===== src/rtl/maxpool_pkg.sv =====
// ---------------------------------------------------------------------------
// maxpool_pkg
// Shared constants and the controller state encoding for the 2x2 max-pool
// engine. DATA_WIDTH / IMG_DIM here are the defaults used by the modules;
// the modules accept overrides through their own parameters.
// ---------------------------------------------------------------------------
package maxpool_pkg;

    localparam int DATA_WIDTH = 20;     // signed 4.16 fixed point
    localparam int IMG_DIM    = 64;     // source image side, power of two >= 4
    localparam int RD_AW      = $clog2(IMG_DIM * IMG_DIM);
    localparam int WR_AW      = $clog2((IMG_DIM / 2) * (IMG_DIM / 2));

    // One 2x2 window walks RD0..WR (6 cycles); DONE closes the pass.
    typedef enum logic [2:0] {
        IDLE = 3'd0,
        RD0  = 3'd1,
        RD1  = 3'd2,
        RD2  = 3'd3,
        RD3  = 3'd4,
        LAST = 3'd5,
        WR   = 3'd6,
        DONE = 3'd7
    } state_t;

endpackage


===== src/rtl/maxpool_ctrl_if.sv =====
// ---------------------------------------------------------------------------
// maxpool_ctrl_if
// Control handshake plus source-read and pooled-write buses of the max-pool
// controller.
//   start   : one-cycle pulse that begins a pass
//   busy    : pass in progress
//   done    : one-cycle pulse after the last write
//   rd_en / rd_addr / rd_data : source memory read (data one cycle later)
//   wr_en / wr_addr / wr_data : pooled memory write
// master : the controller side;  slave : the memory/host side.
// ---------------------------------------------------------------------------
interface maxpool_ctrl_if #(
    parameter int DATA_WIDTH = maxpool_pkg::DATA_WIDTH,
    parameter int IMG_DIM    = maxpool_pkg::IMG_DIM
);
    localparam int L_RD_AW = $clog2(IMG_DIM * IMG_DIM);
    localparam int L_WR_AW = $clog2((IMG_DIM / 2) * (IMG_DIM / 2));

    logic                         start;
    logic                         busy;
    logic                         done;
    logic                         rd_en;
    logic [L_RD_AW-1:0]           rd_addr;
    logic signed [DATA_WIDTH-1:0] rd_data;
    logic                         wr_en;
    logic [L_WR_AW-1:0]           wr_addr;
    logic signed [DATA_WIDTH-1:0] wr_data;

    modport master (
        input  start, rd_data,
        output busy, done, rd_en, rd_addr, wr_en, wr_addr, wr_data
    );

    modport slave (
        output start, rd_data,
        input  busy, done, rd_en, rd_addr, wr_en, wr_addr, wr_data
    );

endinterface


===== src/rtl/maxpool_four_num_sorter.sv =====
// ---------------------------------------------------------------------------
// four_num_sorter
// Combinational signed maximum of four values (two-level comparator tree).
//   i_a..i_d : signed inputs
//   o_max    : largest input; ties return an identical value
// ---------------------------------------------------------------------------
module four_num_sorter #(
    parameter int DATA_WIDTH = maxpool_pkg::DATA_WIDTH
) (
    input  logic signed [DATA_WIDTH-1:0] i_a,
    input  logic signed [DATA_WIDTH-1:0] i_b,
    input  logic signed [DATA_WIDTH-1:0] i_c,
    input  logic signed [DATA_WIDTH-1:0] i_d,
    output logic signed [DATA_WIDTH-1:0] o_max
);

    function automatic logic signed [DATA_WIDTH-1:0] smax(
        input logic signed [DATA_WIDTH-1:0] x,
        input logic signed [DATA_WIDTH-1:0] y
    );
        if (x > y) begin
            return x;
        end else begin
            return y;
        end
    endfunction

    logic signed [DATA_WIDTH-1:0] w_max_ab;
    logic signed [DATA_WIDTH-1:0] w_max_cd;

    // Comparator tree: pairwise maxima, then the final maximum.
    always_comb begin
        w_max_ab = smax(i_a, i_b);
        w_max_cd = smax(i_c, i_d);
        o_max    = smax(w_max_ab, w_max_cd);
    end

endmodule


===== src/rtl/maxpool_ctrl.sv =====
// ---------------------------------------------------------------------------
// maxpool_ctrl
// Walks an IMG_DIM x IMG_DIM signed image in 2x2 windows (row-major over the
// window grid), reads the four pixels, and writes their signed maximum to the
// pooled image.
//   clk   : single clock, rising edge
//   reset : synchronous, active-high; aborts any pass at that edge
//   bus   : maxpool_ctrl_if.master (start/busy/done, read bus, write bus)
// All outputs come straight from flops.
// ---------------------------------------------------------------------------
module maxpool_ctrl #(
    parameter int DATA_WIDTH = maxpool_pkg::DATA_WIDTH,
    parameter int IMG_DIM    = maxpool_pkg::IMG_DIM
) (
    input  logic           clk,
    input  logic           reset,
    maxpool_ctrl_if.master bus
);
    import maxpool_pkg::*;

    localparam int LB      = $clog2(IMG_DIM);
    localparam int L_RD_AW = 2 * LB;
    localparam int L_WR_AW = 2 * (LB - 1);

    localparam logic [LB-1:0] LAST_POS = LB'(IMG_DIM - 2);
    localparam logic [LB-1:0] STEP     = LB'(2);
    localparam logic [LB-1:0] ONE      = LB'(1);

    state_t                       r_state, w_next_state;
    logic [LB-1:0]                r_row, r_col, w_next_row, w_next_col;
    logic signed [DATA_WIDTH-1:0] r_win_a, r_win_b, r_win_c, r_win_d;
    logic signed [DATA_WIDTH-1:0] w_sort_d, w_max;
    logic                         w_rd_strobe;
    logic [L_RD_AW-1:0]           w_rd_addr;
    logic [L_WR_AW-1:0]           w_wr_addr;

    logic                         r_busy, r_done, r_rd_en, r_wr_en;
    logic [L_RD_AW-1:0]           r_rd_addr;
    logic [L_WR_AW-1:0]           r_wr_addr;
    logic signed [DATA_WIDTH-1:0] r_wr_data;

    // State register and window position counters.
    always_ff @(posedge clk) begin
        if (reset) begin
            r_state <= IDLE;
            r_row   <= '0;
            r_col   <= '0;
        end else begin
            r_state <= w_next_state;
            r_row   <= w_next_row;
            r_col   <= w_next_col;
        end
    end

    // Next state and next window position; the position advances leaving WR.
    always_comb begin
        w_next_state = r_state;
        w_next_row   = r_row;
        w_next_col   = r_col;
        case (r_state)
            IDLE: begin
                if (bus.start) begin
                    w_next_state = RD0;
                end else begin
                    w_next_state = IDLE;
                end
            end
            RD0:  w_next_state = RD1;
            RD1:  w_next_state = RD2;
            RD2:  w_next_state = RD3;
            RD3:  w_next_state = LAST;
            LAST: w_next_state = WR;
            WR: begin
                if ((r_row == LAST_POS) && (r_col == LAST_POS)) begin
                    w_next_state = DONE;
                    w_next_row   = '0;
                    w_next_col   = '0;
                end else if (r_col == LAST_POS) begin
                    w_next_state = RD0;
                    w_next_row   = r_row + STEP;
                    w_next_col   = '0;
                end else begin
                    w_next_state = RD0;
                    w_next_col   = r_col + STEP;
                end
            end
            DONE:    w_next_state = IDLE;
            default: w_next_state = IDLE;
        endcase
    end

    // Read strobe/address for the state being entered; row/col are even, so
    // the +1 neighbours are formed by setting bit 0.
    always_comb begin
        w_rd_strobe = 1'b0;
        w_rd_addr   = '0;
        case (w_next_state)
            RD0: begin
                w_rd_strobe = 1'b1;
                w_rd_addr   = {w_next_row, w_next_col};
            end
            RD1: begin
                w_rd_strobe = 1'b1;
                w_rd_addr   = {w_next_row, w_next_col | ONE};
            end
            RD2: begin
                w_rd_strobe = 1'b1;
                w_rd_addr   = {w_next_row | ONE, w_next_col};
            end
            RD3: begin
                w_rd_strobe = 1'b1;
                w_rd_addr   = {w_next_row | ONE, w_next_col | ONE};
            end
            default: begin
                w_rd_strobe = 1'b0;
                w_rd_addr   = '0;
            end
        endcase
    end

    // Pooled address = (row/2)*(IMG_DIM/2) + col/2.
    assign w_wr_addr = {r_row[LB-1:1], r_col[LB-1:1]};

    // Window sample capture, one cycle after each read strobe.
    always_ff @(posedge clk) begin
        if (reset) begin
            r_win_a <= '0;
            r_win_b <= '0;
            r_win_c <= '0;
            r_win_d <= '0;
        end else begin
            case (r_state)
                RD1:     r_win_a <= bus.rd_data;
                RD2:     r_win_b <= bus.rd_data;
                RD3:     r_win_c <= bus.rd_data;
                LAST:    r_win_d <= bus.rd_data;
                default: begin
                end
            endcase
        end
    end

    // The fourth sample is still on rd_data during LAST, the same edge that
    // loads the registered write outputs, so it bypasses win_d there.
    always_comb begin
        if (r_state == LAST) begin
            w_sort_d = bus.rd_data;
        end else begin
            w_sort_d = r_win_d;
        end
    end

    four_num_sorter #(
        .DATA_WIDTH (DATA_WIDTH)
    ) u_sorter (
        .i_a   (r_win_a),
        .i_b   (r_win_b),
        .i_c   (r_win_c),
        .i_d   (w_sort_d),
        .o_max (w_max)
    );

    // Registered outputs, all decoded from the state being entered.
    always_ff @(posedge clk) begin
        if (reset) begin
            r_busy    <= 1'b0;
            r_done    <= 1'b0;
            r_rd_en   <= 1'b0;
            r_rd_addr <= '0;
            r_wr_en   <= 1'b0;
            r_wr_addr <= '0;
            r_wr_data <= '0;
        end else begin
            r_busy    <= (w_next_state != IDLE);
            r_done    <= (w_next_state == DONE);
            r_rd_en   <= w_rd_strobe;
            r_rd_addr <= w_rd_addr;
            r_wr_en   <= (w_next_state == WR);
            if (w_next_state == WR) begin
                r_wr_addr <= w_wr_addr;
                r_wr_data <= w_max;
            end else begin
                r_wr_addr <= '0;   // wr_data keeps its last value
            end
        end
    end

    assign bus.busy    = r_busy;
    assign bus.done    = r_done;
    assign bus.rd_en   = r_rd_en;
    assign bus.rd_addr = r_rd_addr;
    assign bus.wr_en   = r_wr_en;
    assign bus.wr_addr = r_wr_addr;
    assign bus.wr_data = r_wr_data;

endmodule


===== src/flat_wrapper.sv =====
// flat-port wrapper written by rule: the top's interface ports become plain ports
module maxpool_ctrl_flat import maxpool_pkg::*;
#(
    parameter int DATA_WIDTH = maxpool_pkg::DATA_WIDTH,
    parameter int IMG_DIM    = maxpool_pkg::IMG_DIM
)
  (clk, reset, bus_start, bus_rd_data, bus_busy, bus_done, bus_rd_en, bus_rd_addr, bus_wr_en, bus_wr_addr, bus_wr_data);
  maxpool_ctrl_if #(.DATA_WIDTH(DATA_WIDTH), .IMG_DIM(IMG_DIM)) bus_i ();
  input  logic clk;
  input  logic reset;
  input wire logic [$bits(bus_i.start)-1:0] bus_start;
  input wire logic [$bits(bus_i.rd_data)-1:0] bus_rd_data;
  output wire logic [$bits(bus_i.busy)-1:0] bus_busy;
  output wire logic [$bits(bus_i.done)-1:0] bus_done;
  output wire logic [$bits(bus_i.rd_en)-1:0] bus_rd_en;
  output wire logic [$bits(bus_i.rd_addr)-1:0] bus_rd_addr;
  output wire logic [$bits(bus_i.wr_en)-1:0] bus_wr_en;
  output wire logic [$bits(bus_i.wr_addr)-1:0] bus_wr_addr;
  output wire logic [$bits(bus_i.wr_data)-1:0] bus_wr_data;
  assign bus_i.start = bus_start;
  assign bus_i.rd_data = bus_rd_data;
  assign bus_busy = bus_i.busy;
  assign bus_done = bus_i.done;
  assign bus_rd_en = bus_i.rd_en;
  assign bus_rd_addr = bus_i.rd_addr;
  assign bus_wr_en = bus_i.wr_en;
  assign bus_wr_addr = bus_i.wr_addr;
  assign bus_wr_data = bus_i.wr_data;
  maxpool_ctrl #(.DATA_WIDTH(DATA_WIDTH), .IMG_DIM(IMG_DIM)) u_core (.clk(clk), .reset(reset), .bus(bus_i));
endmodule

===== config.mk =====
export PLATFORM = asap7
export DESIGN_NAME = maxpool_ctrl_flat
export DESIGN_NICKNAME = d
export VERILOG_FILES = /design/src/rtl/maxpool_pkg.sv /design/src/rtl/maxpool_ctrl_if.sv /design/src/rtl/maxpool_four_num_sorter.sv /design/src/rtl/maxpool_ctrl.sv /design/src/flat_wrapper.sv
export SDC_FILE = /design/constraint.sdc
export NUM_CORES = 1
export LEC_CHECK = 0
export ABC_AREA = 1
export BUFFER_PORTS_ARGS = -buffer_cell BUFx2_ASAP7_75t_R
export CAP_MARGIN = 20
export CORE_ASPECT_RATIO = 0.7
export CORE_MARGIN = 1.5
export CORE_UTILIZATION = 25
export CORNER = TC
export CTS_CLUSTER_DIAMETER = 8
export DETAILED_ROUTE_END_ITERATION = 7
export GPL_TIMING_DRIVEN = 0
export PLACE_DENSITY = 0.5
export SLEW_MARGIN = 25
export SYNTH_ARGS = -nofsm -noshare
export SYNTH_HDL_FRONTEND = slang
export SYNTH_SLANG_ARGS = --single-unit
export TNS_END_PERCENT = 1

===== constraint.sdc =====
# times in ps, capacitances in fF
create_clock -name clk -period 630 [get_ports clk]
set_input_delay 126 -clock clk [delete_from_list [all_inputs] [get_ports clk]]
set_output_delay 126 -clock clk [all_outputs]
set_load 10 [all_outputs]

===== asap7_excerpts/config.mk =====
# From asap7/config.mk (excerpt)
# A value set with ?= is a default, which the design's own settings replace.
export DONT_USE_CELLS          = *x1p*_ASAP7* *xp*_ASAP7*
export DONT_USE_CELLS          += SDF* ICG*
export PLACE_DENSITY ?= 0.60
export MIN_ROUTING_LAYER       ?= M2
export MIN_CLK_ROUTING_LAYER   ?= M4
export MAX_ROUTING_LAYER       ?= M7

===== asap7_excerpts/tech.lef =====
# From asap7/lef/asap7_tech_1x_201209.lef (excerpt)
LAYER M2
  TYPE ROUTING ;
  DIRECTION HORIZONTAL ;
  WIDTH 0.018 ;
  PITCH 0.045 0.036 ;
END M2
LAYER M3
  TYPE ROUTING ;
  DIRECTION VERTICAL ;
  PITCH 0.036 ;
  WIDTH 0.018 ;
END M3
LAYER M4
  TYPE ROUTING ;
  DIRECTION HORIZONTAL ;
  PITCH 0.048 ;
  WIDTH 0.024 ;
END M4
LAYER M5
  TYPE ROUTING ;
  DIRECTION VERTICAL ;
  PITCH 0.048 ;
  WIDTH 0.024 ;
END M5
LAYER M6
  TYPE ROUTING ;
  DIRECTION HORIZONTAL ;
  PITCH 0.064 ;
  WIDTH 0.032 ;
END M6
LAYER M7
  TYPE ROUTING ;
  DIRECTION VERTICAL ;
  PITCH 0.064 ;
  WIDTH 0.032 ;
  TYPE ROUTING ;
  DIRECTION VERTICAL ;
END M7
# From asap7/lef/asap7sc7p5t_28_R_1x_220121a.lef (excerpt)
SITE asap7sc7p5t
  CLASS CORE ;
  SIZE 0.054 BY 0.270 ;
END asap7sc7p5t

===== asap7_excerpts/setRC.tcl =====
# From asap7/setRC.tcl (excerpt)
# kohm/um and fF/um, for estimates until the routed wires are extracted.
set_layer_rc -layer M2 -resistance 4.62311E-02 -capacitance 1.84542E-01
set_layer_rc -layer M3 -resistance 3.63251E-02 -capacitance 1.53955E-01
set_layer_rc -layer M4 -resistance 2.03083E-02 -capacitance 1.89434E-01
set_layer_rc -layer M5 -resistance 1.93005E-02 -capacitance 1.71593E-01
set_layer_rc -layer M6 -resistance 1.18619E-02 -capacitance 1.76146E-01
set_layer_rc -layer M7 -resistance 1.25311E-02 -capacitance 1.47030E-01
set_wire_rc -signal -resistance 3.23151E-02 -capacitance 1.73323E-01
set_wire_rc -clock -resistance 5.13971E-02 -capacitance 1.44549E-01

===== asap7_excerpts/cells.lib =====
/* An excerpt, not the whole library; the values are those that the flow read. It holds, for a
   selection of cell families, the type with the most instances after synthesis of run 1. Some cells
   of the worst setup path after synthesis of run 1 are included. Delay tables are given for some
   arcs of that path, cut to the rows and columns near its slews and loads. The other tables are
   samples, cut to their first index points. All files have the units and conditions of the first.
   Everything else is left out. */
/* asap7/lib/NLDM/asap7sc7p5t_AO_RVT_TT_nldm_211120.lib.gz */
library (asap7sc7p5t_AO_RVT_TT_nldm_211120) {
  delay_model : table_lookup;
  capacitive_load_unit (1,ff);
  leakage_power_unit : "1pW";
  time_unit : "1ps";
  voltage_unit : "1V";
  nom_temperature : 25;
  nom_voltage : 0.7;
  operating_conditions (PVT_0P7V_25C) {
    process : 1;
    temperature : 25;
    voltage : 0.7;
  }
  lu_table_template (delay_template_7x7_x1) {
    variable_1 : input_net_transition;
    variable_2 : total_output_net_capacitance;
  }
  power_lut_template (power_template_7x7_x1) {
    variable_1 : input_transition_time;
    variable_2 : total_output_net_capacitance;
  }
  cell (AOI21x1_ASAP7_75t_R) {
    area : 0.11664;
    leakage_power () {
      value : 126.959;
    }
    pin (Y) {
      direction : output;
      function : "(!A1 * !B) + (!A2 * !B)";
      max_capacitance : 23.04;
      timing () {
        related_pin : "A2";
        timing_sense : negative_unate;
        timing_type : combinational;
        cell_rise (delay_template_7x7_x1) {
          index_1 ("5, 10, 20, 40, 80");
          index_2 ("0.36, 0.72, 1.44, 2.88");
          values ( \
            "8.81627, 10.2534, 13.0825, 18.6841", \
            "10.205, 11.6247, 14.4887, 20.0967", \
            "12.4691, 14.1163, 17.1697, 22.8172", \
            "15.6743, 17.6764, 21.3561, 27.8388", \
            "20.0445, 22.7222, 27.3163, 35.4464" \
          );
        }
      }
      internal_power () {
        related_pin : "B";
        when : "(!A1 * !A2)";
        rise_power (power_template_7x7_x1) {
          index_1 ("5, 10");
          index_2 ("0.36, 0.72, 1.44");
          values ( \
            "0.253657, 0.257604, 0.26242", \
            "0.247912, 0.252821, 0.257262" \
          );
        }
      }
    }
    pin (A1) {
      direction : input;
      capacitance : 1.11252;
      rise_capacitance : 1.09883;
      fall_capacitance : 1.11252;
    }
    pin (A2) {
      direction : input;
      capacitance : 0.963289;
      rise_capacitance : 0.963289;
      fall_capacitance : 0.962465;
    }
    pin (B) {
      direction : input;
      capacitance : 1.13437;
      rise_capacitance : 1.13437;
      fall_capacitance : 1.1324;
    }
  }
}
/* asap7/lib/NLDM/asap7sc7p5t_INVBUF_RVT_TT_nldm_220122.lib.gz */
library (asap7sc7p5t_INVBUF_RVT_TT_nldm_211120) {
  lu_table_template (delay_template_7x7_x1) {
    variable_1 : input_net_transition;
    variable_2 : total_output_net_capacitance;
  }
  cell (BUFx6f_ASAP7_75t_R) {
    area : 0.1458;
    pin (Y) {
      direction : output;
      function : "A";
      max_capacitance : 184.32;
      timing () {
        related_pin : "A";
        timing_sense : positive_unate;
        timing_type : combinational;
        cell_rise (delay_template_7x7_x1) {
          index_1 ("20, 40, 80");
          index_2 ("2.88, 5.76, 11.52");
          values ( \
            "19.7255, 22.1322, 26.3731", \
            "24.7103, 27.1907, 31.4782", \
            "31.5073, 34.1041, 38.4662" \
          );
        }
      }
    }
    pin (A) {
      direction : input;
      capacitance : 1.20287;
      rise_capacitance : 1.20169;
      fall_capacitance : 1.20287;
    }
  }
  cell (INVx1_ASAP7_75t_R) {
    area : 0.04374;
    leakage_power () {
      value : 51.1588;
    }
    pin (Y) {
      direction : output;
      function : "!A";
      max_capacitance : 46.08;
      timing () {
        related_pin : "A";
        timing_sense : negative_unate;
        timing_type : combinational;
        cell_rise (delay_template_7x7_x1) {
          index_1 ("5, 10");
          index_2 ("1.44, 2.88, 5.76");
          values ( \
            "9.84125, 15.5755, 26.9756", \
            "11.6159, 17.3129, 28.738" \
          );
        }
      }
    }
    pin (A) {
      direction : input;
      capacitance : 0.619928;
      rise_capacitance : 0.619928;
      fall_capacitance : 0.619647;
    }
  }
}
/* asap7/lib/NLDM/asap7sc7p5t_OA_RVT_TT_nldm_211120.lib.gz */
library (asap7sc7p5t_OA_RVT_TT_nldm_211120) {
  lu_table_template (delay_template_7x7_x1) {
    variable_1 : input_net_transition;
    variable_2 : total_output_net_capacitance;
  }
  power_lut_template (power_template_7x7_x1) {
    variable_1 : input_transition_time;
    variable_2 : total_output_net_capacitance;
  }
  cell (OAI21x1_ASAP7_75t_R) {
    area : 0.11664;
    leakage_power () {
      value : 140.085;
    }
    pin (Y) {
      direction : output;
      function : "(!A1 * !A2) + (!B)";
      max_capacitance : 46.08;
      timing () {
        related_pin : "A2";
        timing_sense : negative_unate;
        timing_type : combinational;
        cell_fall (delay_template_7x7_x1) {
          index_1 ("10, 20");
          index_2 ("2.88, 5.76");
          values ( \
            "15.4091, 23.6117", \
            "17.8524, 26.0543" \
          );
        }
      }
      internal_power () {
        related_pin : "B";
        when : "(!A1 * A2)";
        rise_power (power_template_7x7_x1) {
          index_1 ("5, 10, 20");
          index_2 ("0.72, 1.44, 2.88");
          values ( \
            "0.340016, 0.343668, 0.349536", \
            "0.330112, 0.336726, 0.33913", \
            "0.325808, 0.327741, 0.335366" \
          );
        }
      }
    }
    pin (A1) {
      direction : input;
      capacitance : 1.1124;
      rise_capacitance : 1.1124;
      fall_capacitance : 1.09705;
    }
    pin (A2) {
      direction : input;
      capacitance : 0.952497;
      rise_capacitance : 0.952497;
      fall_capacitance : 0.952422;
    }
    pin (B) {
      direction : input;
      capacitance : 1.25069;
      rise_capacitance : 1.24855;
      fall_capacitance : 1.25069;
    }
  }
}
/* asap7/lib/NLDM/asap7sc7p5t_SIMPLE_RVT_TT_nldm_211120.lib.gz */
library (asap7sc7p5t_SIMPLE_RVT_TT_nldm_211120) {
  lu_table_template (delay_template_7x7_x1) {
    variable_1 : input_net_transition;
    variable_2 : total_output_net_capacitance;
  }
  cell (NAND2x1_ASAP7_75t_R) {
    area : 0.08748;
    leakage_power () {
      value : 91.2355;
    }
    pin (Y) {
      direction : output;
      function : "(!A) + (!B)";
      max_capacitance : 46.08;
      timing () {
        related_pin : "B";
        timing_sense : negative_unate;
        timing_type : combinational;
        cell_fall (delay_template_7x7_x1) {
          index_1 ("10, 20, 40");
          index_2 ("0.72, 1.44");
          values ( \
            "8.14373, 10.2745", \
            "10.2158, 13.1088", \
            "12.9037, 16.8992" \
          );
        }
      }
    }
    pin (A) {
      direction : input;
      capacitance : 0.990183;
      rise_capacitance : 0.990183;
      fall_capacitance : 0.953971;
    }
    pin (B) {
      direction : input;
      capacitance : 0.990331;
      rise_capacitance : 0.988843;
      fall_capacitance : 0.990331;
    }
  }
  cell (NOR2x2_ASAP7_75t_R) {
    area : 0.1458;
    pin (Y) {
      direction : output;
      function : "(!A * !B)";
      max_capacitance : 92.16;
      timing () {
        related_pin : "B";
        timing_sense : negative_unate;
        timing_type : combinational;
        cell_rise (delay_template_7x7_x1) {
          index_1 ("20, 40");
          index_2 ("1.44, 2.88, 5.76");
          values ( \
            "12.4282, 16.01, 21.7877", \
            "15.8227, 20.4957, 27.949" \
          );
        }
      }
    }
    pin (A) {
      direction : input;
      capacitance : 1.93079;
      rise_capacitance : 1.86264;
      fall_capacitance : 1.93079;
    }
    pin (B) {
      direction : input;
      capacitance : 2.05083;
      rise_capacitance : 2.05083;
      fall_capacitance : 2.04352;
    }
  }
}

# Yosys cells after proc, flatten, opt, wreduce, memory -nomap -nowiden
# Cells that the tools add are included.
totals:
  memories: 0
  wordCells: 55
  in_bits: 23
  ff_bits: 141
  mem_bits_rw: 0
  romBits: 0
  latchBits: 0
op_classes:
  mul: 0
  div: 0
  n_eq_ne: 15
  n_mux: 15
  n_reduce_logical: 5
  bitwise_logic: 1
  shift: 0
  addsub: 2
  magnitude_cmp: 3
ops:
  columns: ["cell", "n"]
  rows:
  - ["$mux W20", 4]
  - ["$gt A20 B20 Y1", 3]
  - ["$pmux W12 S4", 1]
  - ["$mux W6", 6]
  - ["$pmux W3 S8", 1]
  - ["$eq A3 B3 Y1 const B", 7]
  - ["$add A6 B2 Y6 const B", 2]
  - ["$eq A3 B2 Y1 const B", 4]
  - ["$eq A6 B6 Y1 const B", 2]
  - ["$eq A3 B1 Y1 const B", 2]
  - ["$reduce_or A4 Y1", 1]
  - ["$logic_not A3 Y1", 1]
  - ["$mux W3", 1]
  - ["$reduce_bool A3 Y1", 1]
  - ["$mux W1", 2]
  - ["$reduce_or A2 Y1", 1]
  - ["$logic_and A1 B1 Y1", 1]
  - ["$not A1 Y1", 1]

# Depth between registers and ports, before layout
# Gate-level depths: netlist of run 1.
logic_depth:
  depth_word: 7
  ltp_mapped: 29
  mapped_depth_nobuf: 26

# By module
# Synthesis of run 1 repeated with hierarchy kept, for this count alone.
unflattened:
  hier_cells: 1246
  hier_area_um2: 143.526
modules_own_cells:
  columns: ["module", "seq_area_each_um2", "cells_per_inst", "area_per_inst_um2", "instances"]
  rows:
  - ["maxpool_ctrl", 40.532, 622, 81.502, 1]
  - ["four_num_sorter", 0.000, 624, 62.023, 1]

# Least setup slack after synthesis of run 1
# OpenSTA, ideal clock, no wires.
synth_path:
  path_kind: "input port to flip-flop"
  from: "in bus_rd_data[19]"
  to: "reg u_core.r_wr_data[18], in the netlist u_core.bus.wr_data[18]"
  cell_stages: 24
  setup_time_ps: 21.5
  t_arrival_ps: 640.7
  path_buffers: 3
  setup_slack_ps: -32.2
  cell_sequence: "INVx1 NAND3x1 AOI21x1 NOR2x1 NAND2x2 NOR2x2 NAND2x2 NOR2x1 AOI21x1 BUFx6f OAI21x1 BUFx6f NOR2x2 OAI21x1 NAND3x1 NOR2x1 NAND2x2 NOR2x2 AOI21x1 OAI21x1 BUFx6f AOI21x1 NAND2x1 AOI21x1"
synth_via:
  elab_chain_cells: 5
synth_lines:
  columns: ["item", "line_no", "rtl"]
  rows:
  - ["from (decl)", "flat_wrapper.sv:12", "input wire logic [$bits(bus_i.rd_data)-1:0] bus_rd_data;"]
  - ["$mux W20 *", "maxpool_ctrl.sv:146", "if (r_state == LAST) begin"]
  - ["$gt A20 B20 Y1", "maxpool_four_num_sorter.sv:21", "if (x > y) begin"]
  - ["$mux W20 *", "maxpool_four_num_sorter.sv:21", null]
  - ["$gt A20 B20 Y1", "maxpool_four_num_sorter.sv:21", null]
  - ["$mux W20 *", "maxpool_four_num_sorter.sv:21", null]
  - ["to (signal assigned)", "maxpool_ctrl.sv:181", "r_wr_data <= w_max;"]
  - ["to (decl)", "maxpool_ctrl.sv:40", "logic signed [DATA_WIDTH-1:0] r_wr_data;"]
# Every way passes the cells marked *; elsewhere a longest branch is shown, timed or not.
# A chain may end at the register's enable or synchronous reset.

# Worst setup path in the final report of run 1
layout_path:
  from: "reg u_core.r_state[2]"
  to: "reg u_core.r_wr_data[10], in the netlist u_core.bus.wr_data[10]"
layout_via:
  elab_chain_cells: 6
  word_cells_on_any_way: 15
layout_lines:
  columns: ["item", "line_no", "rtl"]
  rows:
  - ["from (decl)", "maxpool_ctrl.sv:29", "state_t r_state, w_next_state;"]
  - ["from (signal assigned)", "maxpool_ctrl.sv:49", "r_state <= w_next_state;"]
  - ["$eq A3 B3 Y1", "maxpool_ctrl.sv:60, maxpool_ctrl.sv:146", null]
  - ["$mux W20", "maxpool_ctrl.sv:146", null]
  - ["$gt A20 B20 Y1", "maxpool_four_num_sorter.sv:21", null]
  - ["$mux W20", "maxpool_four_num_sorter.sv:21", null]
  - ["$gt A20 B20 Y1", "maxpool_four_num_sorter.sv:21", null]
  - ["$mux W20", "maxpool_four_num_sorter.sv:21", null]
# Parallel ways exist; a longest one is shown, timed or not.

# Use of the excerpt's cells after synthesis of run 1
synth_cells_by_type:
  columns: ["cell_type", "n", "total_area_um2"]
  rows:
  - ["INVx1", 217, 9.492]
  - ["NAND2x1", 198, 17.321]
  - ["OAI21x1", 158, 18.429]
  - ["AOI21x1", 153, 17.846]
  - ["NOR2x2", 10, 1.458]
  - ["BUFx6f", 8, 1.166]
  - ["types not in the excerpt (24)", 591, 86.066]
  - ["all cells", 1335, 151.778]

# Slew, load and delay along the worst setup path after synthesis of run 1
# OpenSTA, ideal clock, no wires.
synth_launch:
  path_kind: "input port to flip-flop"
  port_arrival_ps: 126.0
synth_path_arcs:
  columns: ["cell_type", "arc", "edge_in_out", "input_transition_ps", "output_load_fF", "arc_delay_ps"]
  rows:
  - ["INVx1", "A->Y", "fall->rise", 0.0, 3.76, 17.3]
  - ["NAND3x1", "C->Y", "rise->fall", 35.0, 2.51, 19.5]
  - ["AOI21x1", "A2->Y", "fall->rise", 23.5, 2.10, 20.5]
  - ["NOR2x1", "A->Y", "rise->fall", 30.5, 2.84, 24.7]
  - ["NAND2x2", "A->Y", "fall->rise", 28.2, 2.82, 21.2]
  - ["NOR2x2", "A->Y", "rise->fall", 23.2, 2.96, 17.4]
  - ["NAND2x2", "A->Y", "fall->rise", 18.3, 3.92, 20.2]
  - ["NOR2x1", "A->Y", "rise->fall", 25.4, 1.95, 19.8]
  - ["AOI21x1", "A2->Y", "fall->rise", 21.7, 1.20, 16.5]
  - ["BUFx6f", "A->Y", "rise->rise", 21.0, 6.15, 22.7]
  - ["OAI21x1", "B->Y", "rise->fall", 13.5, 8.19, 32.5]
  - ["BUFx6f", "A->Y", "fall->fall", 55.2, 13.23, 37.8]
  - ["NOR2x2", "B->Y", "fall->rise", 21.0, 1.97, 13.9]
  - ["OAI21x1", "A2->Y", "rise->fall", 19.1, 3.05, 18.1]
  - ["NAND3x1", "B->Y", "fall->rise", 30.0, 0.96, 21.7]
  - ["NOR2x1", "A->Y", "rise->fall", 21.9, 2.96, 22.2]
  - ["NAND2x2", "A->Y", "fall->rise", 27.1, 3.47, 22.3]
  - ["NOR2x2", "A->Y", "rise->fall", 25.5, 2.07, 16.2]
  - ["AOI21x1", "A2->Y", "fall->rise", 16.2, 1.25, 15.4]
  - ["OAI21x1", "B->Y", "rise->fall", 19.1, 9.87, 39.0]
  - ["BUFx6f", "A->Y", "fall->fall", 65.1, 9.62, 37.6]
  - ["AOI21x1", "A2->Y", "fall->rise", 17.5, 0.99, 14.6]
  - ["NAND2x1", "B->Y", "rise->fall", 23.1, 0.96, 11.7]
  - ["AOI21x1", "A2->Y", "fall->rise", 13.3, 0.56, 11.8]
synth_capture:
  t_arrival_ps: 640.7
  required_ps: 608.5
  setup_slack_ps: -32.2

==> results of run 1 <==
-- repair_timing --
action,CTS,global route
hold endpoints to repair,0,0
pin swaps,61,23
gates cloned,8,1
setup endpoints to repair,19,19
setup buffers,55,7
resized for setup,68,5
-- cell usage in the layout (no fill, tap or decap) --
cell type,instances
INVx6_ASAP7_75t_R,2
BUFx12f_ASAP7_75t_R,3
BUFx3_ASAP7_75t_R,63
CKINVDCx5p33_ASAP7_75t_R,1
BUFx4f_ASAP7_75t_R,5
MAJx2_ASAP7_75t_R,7
BUFx2_ASAP7_75t_R,110
BUFx8_ASAP7_75t_R,1
NOR2x2_ASAP7_75t_R,16
OA211x2_ASAP7_75t_R,41
NAND2x1_ASAP7_75t_R,186
NAND3x1_ASAP7_75t_R,30
NOR2x1_ASAP7_75t_R,137
XNOR2x2_ASAP7_75t_R,9
AO32x1_ASAP7_75t_R,1
BUFx6f_ASAP7_75t_R,26
AO22x1_ASAP7_75t_R,4
AOI21x1_ASAP7_75t_R,153
NOR3x1_ASAP7_75t_R,4
OAI22x1_ASAP7_75t_R,2
OR3x1_ASAP7_75t_R,5
AND3x1_ASAP7_75t_R,29
NAND3x2_ASAP7_75t_R,2
AND2x2_ASAP7_75t_R,28
INVx2_ASAP7_75t_R,7
BUFx16f_ASAP7_75t_R,16
AOI22x1_ASAP7_75t_R,5
OR2x2_ASAP7_75t_R,2
DFFHQNx2_ASAP7_75t_R,1
BUFx24_ASAP7_75t_R,4
XOR2x2_ASAP7_75t_R,2
INVx3_ASAP7_75t_R,4
AO21x1_ASAP7_75t_R,20
INVx5_ASAP7_75t_R,2
NAND2x2_ASAP7_75t_R,20
DFFHQNx1_ASAP7_75t_R,138
BUFx10_ASAP7_75t_R,2
OAI21x1_ASAP7_75t_R,158
INVx1_ASAP7_75t_R,211
OA21x2_ASAP7_75t_R,48
-- stage by stage --
stage,instances,util
after floorplan,1335,-
after global placement,1591,0.2724
after detailed placement,1591,0.2724
after CTS,1685,0.3007
after global routing,1693,0.3021
final,1693,0.3021
-- worst register-to-register path, stage by stage (launching register included) --
cell	delay, ps
DFFHQNx2_ASAP7_75t_R	72
INVx3_ASAP7_75t_R	15
NAND2x2_ASAP7_75t_R	36
BUFx6f_ASAP7_75t_R	36
OAI21x1_ASAP7_75t_R	19
AOI21x1_ASAP7_75t_R	20
NOR2x1_ASAP7_75t_R	18
NAND2x1_ASAP7_75t_R	17
NOR2x1_ASAP7_75t_R	19
NAND2x2_ASAP7_75t_R	21
NOR2x1_ASAP7_75t_R	19
AOI21x1_ASAP7_75t_R	16
BUFx6f_ASAP7_75t_R	20
BUFx3_ASAP7_75t_R	36
AOI21x1_ASAP7_75t_R	34
OAI21x1_ASAP7_75t_R	27
NAND2x1_ASAP7_75t_R	14
NAND2x1_ASAP7_75t_R	18
NOR2x1_ASAP7_75t_R	22
NAND2x1_ASAP7_75t_R	28
NOR2x2_ASAP7_75t_R	19
AOI21x1_ASAP7_75t_R	16
OAI21x1_ASAP7_75t_R	24
BUFx6f_ASAP7_75t_R	28
AOI21x1_ASAP7_75t_R	18
NAND2x1_ASAP7_75t_R	15
AOI21x1_ASAP7_75t_R	14
-- flip-flops by register name, summed over array words and instances (netlist names), 3 cells and up --
signal and flops:
u_core.r_win_b 20, u_core.bus.rd_addr 12, u_core.r_col 5, u_core.r_state 3
u_core.r_row 5, u_core.r_win_c 20, u_core.bus.wr_data 20, u_core.r_win_a 20
u_core.bus.wr_addr 10, u_core.r_win_d 20
-- metal layers --
layer | global-route usage | part of all wire
M2 | 0.1860 | 0.46
M3 | 0.1201 | 0.41
M4 | 0.02700 | 0.099
M5 | 0.01676 | 0.030
M6 | 0 | 0
M7 | 0 | 0
-- layout make-up --
| cell class | instances | area (sq um) |
|---|---|---|
| timing repair buffer | 139 | 12.22 |
| tap | 188 | 5.482 |
| clock inverter | 7 | 0.9040 |
| sequential | 139 | 40.55 |
| inverter | 220 | 9.783 |
| multi-input combinational | 909 | 97.19 |
| clock buffer | 24 | 7.538 |
| buffer | 67 | 6.401 |
| fill | 2870 | 415.9 |
-- logic make-up (layout without fill, tap and decap cells) --
family / Yosys count / count (layout) / share of synthesized area
AOI/OAI and AO/OA: 432 / 432 / 0.3253
xor gates and xnor gates: 11 / 11 / 0.01162
adders and majority gates: 7 / 7 / 0.006052
buffers and inverters: 287 / 457 / 0.1012
DFF: 139 / 139 / 0.2671
and+or+nand+nor: 459 / 459 / 0.2888
-- power breakdown --
group	internal, uW	switching (uW)	total (uW)
clock	264	139	402
combinational	273	476	748
sequential	276	8.29	284
total	812	623	1440
-- how the worst max path moves through the flow --
stage                       from                endpoint  slack [ps]  depth (start not counted)
2_1_floorplan  u_core.r_state[2]  u_core.bus.wr_data[18]         -25                         26
3_3_place_gp     bus_rd_data[18]   u_core.bus.wr_data[9]        -130                         26
3_5_place_dp     bus_rd_data[18]   u_core.bus.wr_data[9]        -130                         26
4_1_cts        u_core.r_state[2]  u_core.bus.wr_data[13]         -23                         30
5_1_grt        u_core.r_state[2]  u_core.bus.wr_data[13]         -52                         28
6_report       u_core.r_state[2]  u_core.bus.wr_data[10]         -30                         26
==> results.yml, run 1 <==
sta:
  final_period_minus_worst_setup_slack_ps: 660.3
  fmaxAchievable_mhz: 1514
  max_slew_margin: 0.7483
  worst_clock_skew_ps: 9.365
  worst_slew_pin_slew_ps: 80.56
  maxSlewViolCount: 0
  timing.final.crit_share: 1.048
  fin_setup_tns_ps: -539.3
  finalHoldViolCount: 0
  holdWs_ps: 59.08
  report.final.setup_viol: 19
  rsz0062_at_grt: "true"
  setup_slack_ps: -30.35
clock_network:
  clkSinkCount: 139
  cts.htree.levels: 4
  cts_tree: "built"
  cts-root-to-sink-buffers: 2
  root_buffer: "BUFx8_ASAP7_75t_R"
  cts.reportedPaths.clkPinSlew_ps: 13
  cts-buffers-inserted: 17
  insertion_delay_to_the_later_sink_of_the_worst_skew_pair_ps: 84
  cts.hold.buffers_added: 0
die:
  floorplan.io_pins: 69
  floorplan.die.width_um: 32.45
  initial_utilization: 0.2547
  row_count: 75
  die_h_um: 23.61
  fp.coreArea_sq_um: 596.0
  die_area_sq_um: 766.3
min_path:
  hold-path-endpoint: "u_core.bus.wr_addr[9]"
  holdCritPathClass: "reg2reg"
  worst_hold_path.num_cells: 2
  worst_hold_startpoint: "u_core.r_row[5]"
grt:
  grt_pass1_wl_mm: 6.493
  global_route.overflow_total: 0
  grtUsageTotal: 0.07104
  grt_start_max_net_pins: 17
  first_global_vias: 10620
logic_synthesis:
  post_synth_inst_count: 1335
  synthesis.area_sq_um: 151.8
  synthDistinctLibCells: 30
  post_synth.cell_area_avg_sq_um: 0.1137
  synth_common_cells: "INVx1_ASAP7_75t_R, NAND2x1_ASAP7_75t_R, OAI21x1_ASAP7_75t_R"
  synth.top_cells.by_area: "DFFHQNx1_ASAP7_75t_R, OAI21x1_ASAP7_75t_R, AOI21x1_ASAP7_75t_R"
  async_flop_share: 0
  yosys_warnings: 1
  synth-main-ff-cell: "DFFHQNx1_ASAP7_75t_R"
  synth.ff_latch_count: 139
  synth.net_count: 1358
  netlist.area_leader.share: 0.2671
  synth.largest_area_cell: "DFFHQNx1_ASAP7_75t_R"
  synth_most_common_cell: "INVx1_ASAP7_75t_R"
  synth.yosys.seq_area_share: 0.2671
worst_setup_path:
  start_kind: "flip-flop"
  timing.critical_path.slowest_stage_cell: "DFFHQNx2_ASAP7_75t_R"
  critPathMostFrequentCell: "AOI21x1_ASAP7_75t_R"
  regToRegStartpoint: "u_core.r_state[2]"
  reg2regPathDepth: 26
  criticalPathCategory: "reg2reg"
  regToRegSetupSlack_ps: -30
  worst_r2r_endpoint: "u_core.bus.wr_data[10]"
  crit_fanout: 10
  cp.buffers_inverters: 5
  worstSetupEndpointType: "flip-flop"
  worst_path_dominant_cell_family: "simple AND/OR/NAND/NOR gates"
  worst_ep_arrival_time_ps: 723
  critical-path-max-stage-delay_ps: 72
  data_required_time_at_the_worst_endpoint_ps: 693
flow_run:
  drv.max_cap_violation_count: 0
layout:
  area.growth.synth_to_final_pct: 18.64
  antenna_cells_inserted: 0
  layout-drive-gt1-share: 0.2804
  finalNetCount: 1516
  final_area_sq_um: 180.1
run_status:
  result_of_the_run: "finished, violations left"
  violations: "setup timing"
placed_design:
  place_ws_ps: -129.6
  dp.final_hpwl_mm: 3.436
  globalplace.congestion: 0.5914
  total_of_buffers_placed_on_input_and_output_ports: 68
  placedInstanceArea_sq_um: 162.3
detailed_routing:
  dr.pass1.iters: 4
  post_drt_wl_per_cell_um: 2.644
  m4WireLength_um: 443
  post_drt_antenna_nets: 0
  totalWireLength_mm: 4.477
  m3_wire_length_mm: 1.844
  num_vias: 11970
  m2Wirelength_mm: 2.053
  drc_errors: 0
  drtIter0Drc: 200
  avgViaCountPerCell: 7.069
power:
  leakage_uw: 0.1775
  vdd_ir_drop_max_uv: 2902
  p_total_uw: 1435
  pwr_density_cell_mw_per_mm2: 7971
Power figures use the tool's default switching activity.
==> inputs of run 2 (changes only) <==
CORE_UTILIZATION = 56   (was 25)
PLACE_DENSITY = 0.86   (was 0.5)
SETUP_SLACK_MARGIN = 10.0   (was default)
==> results.yml, run 2 (synthesized netlist as in run 1, its figures left out) <==
run_status:
  result_of_the_run: "finished, violations left"
  violations: "setup timing"
detailed_routing:
  dr.pass1.iters: 4
  avgViaCountPerCell: 7.670
  post_drt_antenna_nets: 0
  drc_errors: 0
  post_drt_wl_per_cell_um: 2.520
  totalWireLength_mm: 4.078
  num_vias: 12410
  drtIter0Drc: 201
layout:
  number_of_fill_cells_in_the_layout: 1195
  commonest_non_fill_non_tap_cell_in_the_layout: "INVx1_ASAP7_75t_R"
  area.growth.synth_to_final_pct: 17.30
  layoutNonFillerInstCount: 1618
  layout-drive-gt1-share: 0.2984
  mostFrequentLayoutCells: "INVx1_ASAP7_75t_R, NAND2x1_ASAP7_75t_R, OAI21x1_ASAP7_75t_R"
  area.sequential_sq_um: 40.55
  layout.core_utilization: 0.6709
  multi_input_comb_area_sq_um: 99.46
  antenna_cells_inserted: 0
  finalNetCount: 1528
clock_network:
  insertion_delay_to_the_later_sink_of_the_worst_skew_pair_ps: 88
  root_buffer: "BUFx4_ASAP7_75t_R"
  cts-buffers-inserted: 17
  clkSinkCount: 139
  cts_tree: "built"
  cts-root-to-sink-buffers: 2
  cts.htree.levels: 4
  cts.reportedPaths.clkPinSlew_ps: 17
  cts.hold.buffers_added: 0
sta:
  timing.final.crit_share: 1.040
  rsz0062_at_grt: "true"
  final_period_minus_worst_setup_slack_ps: 655.4
  fmaxAchievable_mhz: 1526
  worst_clock_skew_ps: 6.304
  finalHoldViolCount: 0
  report.final.setup_viol: 19
  fin_setup_tns_ps: -406.6
  worst_slew_pin_slew_ps: 84.12
  max_slew_margin: 0.7371
  setup_slack_ps: -25.43
  maxSlewViolCount: 0
flow_run:
  drv.max_cap_violation_count: 0
worst_setup_path:
  critical-path-max-stage-delay_ps: 69
  worst_ep_arrival_time_ps: 727
  regToRegSetupSlack_ps: -25
  regToRegStartpoint: "u_core.r_state[2]"
  crit_fanout: 5
  start_kind: "flip-flop"
  worst_r2r_endpoint: "u_core.bus.wr_data[9]"
  criticalPathCategory: "reg2reg"
  timing.critical_path.slowest_stage_cell: "DFFHQNx2_ASAP7_75t_R"
  reg2regPathDepth: 28
  data_required_time_at_the_worst_endpoint_ps: 702
  worstSetupEndpointType: "flip-flop"
grt:
  grt_start_max_net_pins: 17
  grtUsagem3: 0.2313
  grt_util_m4: 0.07192
  grtUsageTotal: 0.1253
  grt.m2_usage: 0.2862
  top_usage_layer: "M2"
  grt_pass1_wl_mm: 5.928
  first_global_vias: 11020
  global_route.overflow_total: 0
die:
  floorplan.die.width_um: 22.68
  die_h_um: 16.77
  die_area_sq_um: 380.4
  initial_utilization: 0.5720
  fp.coreArea_sq_um: 265.4
  floorplan.io_pins: 69
  row_count: 50
placed_design:
  total_of_buffers_placed_on_input_and_output_ports: 68
  globalplace.congestion: 0.6285
  post-place-cells: 1503
  dp.final_hpwl_mm: 2.916
  place_ws_ps: -118.7
min_path:
  worst_hold_startpoint: "u_core.r_row[5]"
  worst_hold_path.num_cells: 2
  hold-path-endpoint: "u_core.bus.wr_addr[9]"
  holdCritPathClass: "reg2reg"
power:
  leakage_uw: 0.1769
  vdd_ir_drop_max_uv: 2767
  pwr_density_cell_mw_per_mm2: 7302
[run 2: changes by cell type in the layout (fill, tap and decap cells not counted), moves of 9 or more]
cell / previous run / this run
NOR2x1_ASAP7_75t_R: 137 / 128
BUFx16f_ASAP7_75t_R: 16 / 0
BUFx3_ASAP7_75t_R: 63 / 79
NOR2x2_ASAP7_75t_R: 16 / 26
BUFx10_ASAP7_75t_R: 2 / 17
NAND3x1_ASAP7_75t_R: 30 / 18
NAND3x2_ASAP7_75t_R: 2 / 14
[run 2: how the worst max path moves through the flow]
stage	slack, ps	start	to	depth (start not counted)
2_1_floorplan	-25	u_core.r_state[2]	u_core.bus.wr_data[18]	26
3_3_place_gp	-110	bus_rd_data[18]	u_core.bus.wr_data[9]	26
3_5_place_dp	-119	bus_rd_data[18]	u_core.bus.wr_data[9]	26
4_1_cts	3	u_core.r_state[2]	u_core.bus.wr_data[9]	28
5_1_grt	-34	u_core.r_state[2]	u_core.bus.wr_data[10]	28
6_report	-25	u_core.r_state[2]	u_core.bus.wr_data[9]	28
[run 2: per-layer routing]
layer  share of wire  up-vias  routed length (um)
M1                 -     4622                   -
M2              0.33     6589                1345
M3              0.45     1065                1826
M4              0.19      122                 792
M5             0.026        8                 105
M6           0.00098        4                   4
M7           0.00074        -                   3
[run 2: critical path: cells and delay by family, from the launching register on]
family / cells / cell delay, ps
DFF: 1 / 69
buffers and inverters: 7 / 161
AOI/OAI and AO/OA: 7 / 126
and+or+nand+nor: 14 / 268
[run 2: final cells by class]
| cell class | count | share of cell area |
|---|---|---|
| inverter | 220 | 0.05528 |
| multi-input combinational | 911 | 0.5587 |
| sequential | 139 | 0.2277 |
| timing repair buffer | 149 | 0.07444 |
| clock buffer | 20 | 0.02088 |
| buffer | 67 | 0.03931 |
| tap | 100 | 0.01638 |
| clock inverter | 12 | 0.007289 |
[run 2: repair_timing]
| item | 4_1_cts | 5_1_grt |
|---|---|---|
| pin swaps | 63 | 44 |
| endpoints found under the setup margin | 19 | 19 |
| gates resized for setup | 83 | 25 |
| gates cloned | 9 | 0 |
| setup buffers | 53 | 21 |
[run 2: through the flow]
stage	hold slack, ps	cell area, sq um	power [uW]
after floorplan	61.63	151.9	823.4
after global placement	62.99	159.8	900.7
after detailed placement	63.73	159.8	908.6
after CTS	60.59	174.1	1252
after global routing	59.41	178.0	1329
final	60.34	178.0	1300
[run 2: where the power goes]
| group | switching [uW] | total, uW | internal, uW | leakage, uW |
|---|---|---|---|---|
| Sequential | 8.48 | 283 | 275 | 0.0306 |
| Clock | 120 | 250 | 131 | 0.00677 |
| Combinational | 482 | 767 | 284 | 0.140 |
| Total | 611 | 1300 | 689 | 0.177 |
==> inputs of run 3 (changes only) <==
GPL_TIMING_DRIVEN = 1   (was 0)
==> results.yml, run 3 (synthesized netlist as in run 1, its figures left out) <==
grt:
  grtUsageTotal: 0.1130
  grt_pass1_wl_mm: 5.554
  grt_start_max_net_pins: 83
  global_route.overflow_total: 0
  first_global_vias: 10880
power:
  leakage_uw: 0.1815
  vdd_ir_drop_max_uv: 3022
  netSwitchingFraction: 0.4576
  clkPwrFrac: 0.228
  power_switching_uw: 560.0
  sequentialPowerShare: 0.231
  pwr_density_cell_mw_per_mm2: 6880
  pwr-share-comb: 0.540
  internal_power_summed_over_all_cells_uw: 663.7
detailed_routing:
  dr.pass1.iters: 4
  avgViaCountPerCell: 7.305
  post_drt_wl_per_cell_um: 2.125
  drc_errors: 0
  totalWireLength_mm: 3.496
  drtIter0Drc: 172
  post_drt_antenna_nets: 0
  num_vias: 12020
sta:
  fmaxAchievable_mhz: 1558
  final_period_minus_worst_setup_slack_ps: 641.8
  worst_slew_pin_slew_ps: 212.2
  report.final.setup_viol: 19
  maxSlewViolCount: 0
  setup_slack_ps: -11.84
  finalHoldViolCount: 0
  fin_setup_tns_ps: -191.2
  rsz0062_at_grt: "true"
  timing.final.crit_share: 1.019
  max_slew_margin: 0.3368
  worst_clock_skew_ps: 5.665
  holdWs_ps: 60.31
die:
  fp.coreArea_sq_um: 265.4
  floorplan.io_pins: 69
  die_area_sq_um: 380.4
  initial_utilization: 0.5720
  die_h_um: 16.77
  row_count: 50
  floorplan.die.width_um: 22.68
worst_setup_path:
  critPathMostFrequentCell: "AOI21x1_ASAP7_75t_R"
  regToRegStartpoint: "u_core.r_state[2]"
  worst_path_dominant_cell_family: "simple AND/OR/NAND/NOR gates"
  reg2regPathDepth: 26
  cp.buffers_inverters: 5
  data_required_time_at_the_worst_endpoint_ps: 697
  start_kind: "flip-flop"
  worst_r2r_endpoint: "u_core.bus.wr_data[11]"
  regToRegSetupSlack_ps: -12
  worst_ep_arrival_time_ps: 709
  critical-path-max-stage-delay_ps: 58
  worstSetupEndpointType: "flip-flop"
  crit_fanout: 10
  criticalPathCategory: "reg2reg"
  timing.critical_path.slowest_stage_cell: "DFFHQNx1_ASAP7_75t_R"
clock_network:
  insertion_delay_to_the_later_sink_of_the_worst_skew_pair_ps: 87
  root_buffer: "BUFx4_ASAP7_75t_R"
  clkSinkCount: 139
  cts-buffers-inserted: 17
  cts.hold.buffers_added: 0
  cts.reportedPaths.clkPinSlew_ps: 18
  cts.htree.levels: 4
  cts-root-to-sink-buffers: 2
  cts_tree: "built"
min_path:
  worst_hold_startpoint: "u_core.r_row[3]"
  worst_hold_path.num_cells: 2
  holdCritPathClass: "reg2reg"
  hold-path-endpoint: "u_core.bus.wr_addr[7]"
layout:
  layout-drive-gt1-share: 0.2854
  antenna_cells_inserted: 0
  area.growth.synth_to_final_pct: 17.20
  finalNetCount: 1555
  layoutNonFillerInstCount: 1645
  mostFrequentLayoutCells: "INVx1_ASAP7_75t_R, NAND2x1_ASAP7_75t_R, OAI21x1_ASAP7_75t_R"
  commonest_non_fill_non_tap_cell_in_the_layout: "INVx1_ASAP7_75t_R"
placed_design:
  globalplace.congestion: 0.5948
  total_of_buffers_placed_on_input_and_output_ports: 68
  post-place-cells: 1601
  place_ws_ps: -17.17
  dp.final_hpwl_mm: 2.720
flow_run:
  drv.max_cap_violation_count: 0
run_status:
  violations: "setup timing"
  result_of_the_run: "finished, violations left"
-- run 3: changes by cell type in the layout (fill, tap and decap cells not counted), moves of 10 or more --
cell,previous run,this run
BUFx2_ASAP7_75t_R,107,68
BUFx3_ASAP7_75t_R,79,147
NAND2x2_ASAP7_75t_R,19,9
NAND3x1_ASAP7_75t_R,18,32
NAND3x2_ASAP7_75t_R,14,0
NOR2x1_ASAP7_75t_R,128,143
NOR2x2_ASAP7_75t_R,26,10
-- run 3: final cells by class --
| type | instances | area (sq um) |
|---|---|---|
| clock inverter | 12 | 1.823 |
| inverter | 220 | 9.739 |
| tap | 100 | 2.916 |
| sequential | 139 | 40.55 |
| multi-input combinational | 909 | 95.94 |
| clock buffer | 20 | 4.359 |
| timing repair buffer | 245 | 22.57 |
| fill | 1195 | 87.47 |
-- run 3: worst reg2reg max path, stage by stage (launching register included) --
cell	delay [ps]
DFFHQNx1_ASAP7_75t_R	58
BUFx3_ASAP7_75t_R	27
NOR2x2_ASAP7_75t_R	28
BUFx12f_ASAP7_75t_R	29
NAND3x1_ASAP7_75t_R	23
AOI21x1_ASAP7_75t_R	20
NOR2x1_ASAP7_75t_R	23
NAND2x2_ASAP7_75t_R	19
NOR2x2_ASAP7_75t_R	18
NAND2x2_ASAP7_75t_R	20
NOR2x1_ASAP7_75t_R	22
AOI21x1_ASAP7_75t_R	27
OAI21x1_ASAP7_75t_R	34
BUFx6f_ASAP7_75t_R	32
BUFx6f_ASAP7_75t_R	21
NOR2x2_ASAP7_75t_R	11
OAI21x1_ASAP7_75t_R	19
NAND3x1_ASAP7_75t_R	24
NOR2x1_ASAP7_75t_R	21
NAND2x2_ASAP7_75t_R	22
NOR2x2_ASAP7_75t_R	17
AOI21x1_ASAP7_75t_R	16
OAI21x1_ASAP7_75t_R	18
BUFx6f_ASAP7_75t_R	27
AOI21x1_ASAP7_75t_R	18
NAND2x1_ASAP7_75t_R	15
AOI21x1_ASAP7_75t_R	13
-- run 3: routing by layer --
layer / wire (um) / part of all wire / track usage / vias to the layer above
M7: 0 / 0 / 0 / -
M6: 0 / 0 / 0 / 0
M5: 75 / 0.021 / 0.01859 / 0
M4: 597 / 0.17 / 0.05407 / 86
M3: 1512 / 0.43 / 0.1995 / 889
M2: 1310 / 0.37 / 0.2812 / 6356
M1: - / - / - / 4686
-- run 3: metrics by stage --
| step | power [uW] | instance area [sq um] | utilization |
|---|---|---|---|
| 2_1_floorplan | 823.4 | 151.9 | - |
| 3_3_place_gp | 928.1 | 170.0 | 0.6405 |
| 3_5_place_dp | 937.4 | 170.0 | 0.6405 |
| 4_1_cts | 1219 | 177.8 | 0.6700 |
| 5_1_grt | 1258 | 177.9 | 0.6704 |
| 6_report | 1224 | 177.9 | 0.6704 |
-- run 3: worst max-delay path by stage --
stage          depth (start not counted)                     end              start
2_1_floorplan                         26  u_core.bus.wr_data[18]  u_core.r_state[2]
5_1_grt                               26   u_core.bus.wr_data[1]  u_core.r_state[1]
6_report                              26  u_core.bus.wr_data[11]  u_core.r_state[2]
3_3_place_gp                          25  u_core.bus.wr_data[12]    bus_rd_data[19]
4_1_cts                               26   u_core.bus.wr_data[7]  u_core.r_state[1]
3_5_place_dp                          25  u_core.bus.wr_data[14]    bus_rd_data[19]
-- run 3: repair_timing --
item / 4_1_cts / 5_1_grt
setup endpoints to repair: 19 / 19
setup buffers: 9 / 1
gates cloned: 2 / 0
pin swaps: 7 / 2
gates resized for setup: 11 / 1
-- run 3: power by group through the flow --
stage | clock, uW | sequential [uW] | combinational (uW)
floorplan | 0 | 291 | 532
global placement | 0 | 292 | 636
detailed placement | 0 | 292 | 645
CTS | 279 | 283 | 656
global route | 288 | 283 | 686
finish | 280 | 283 | 661
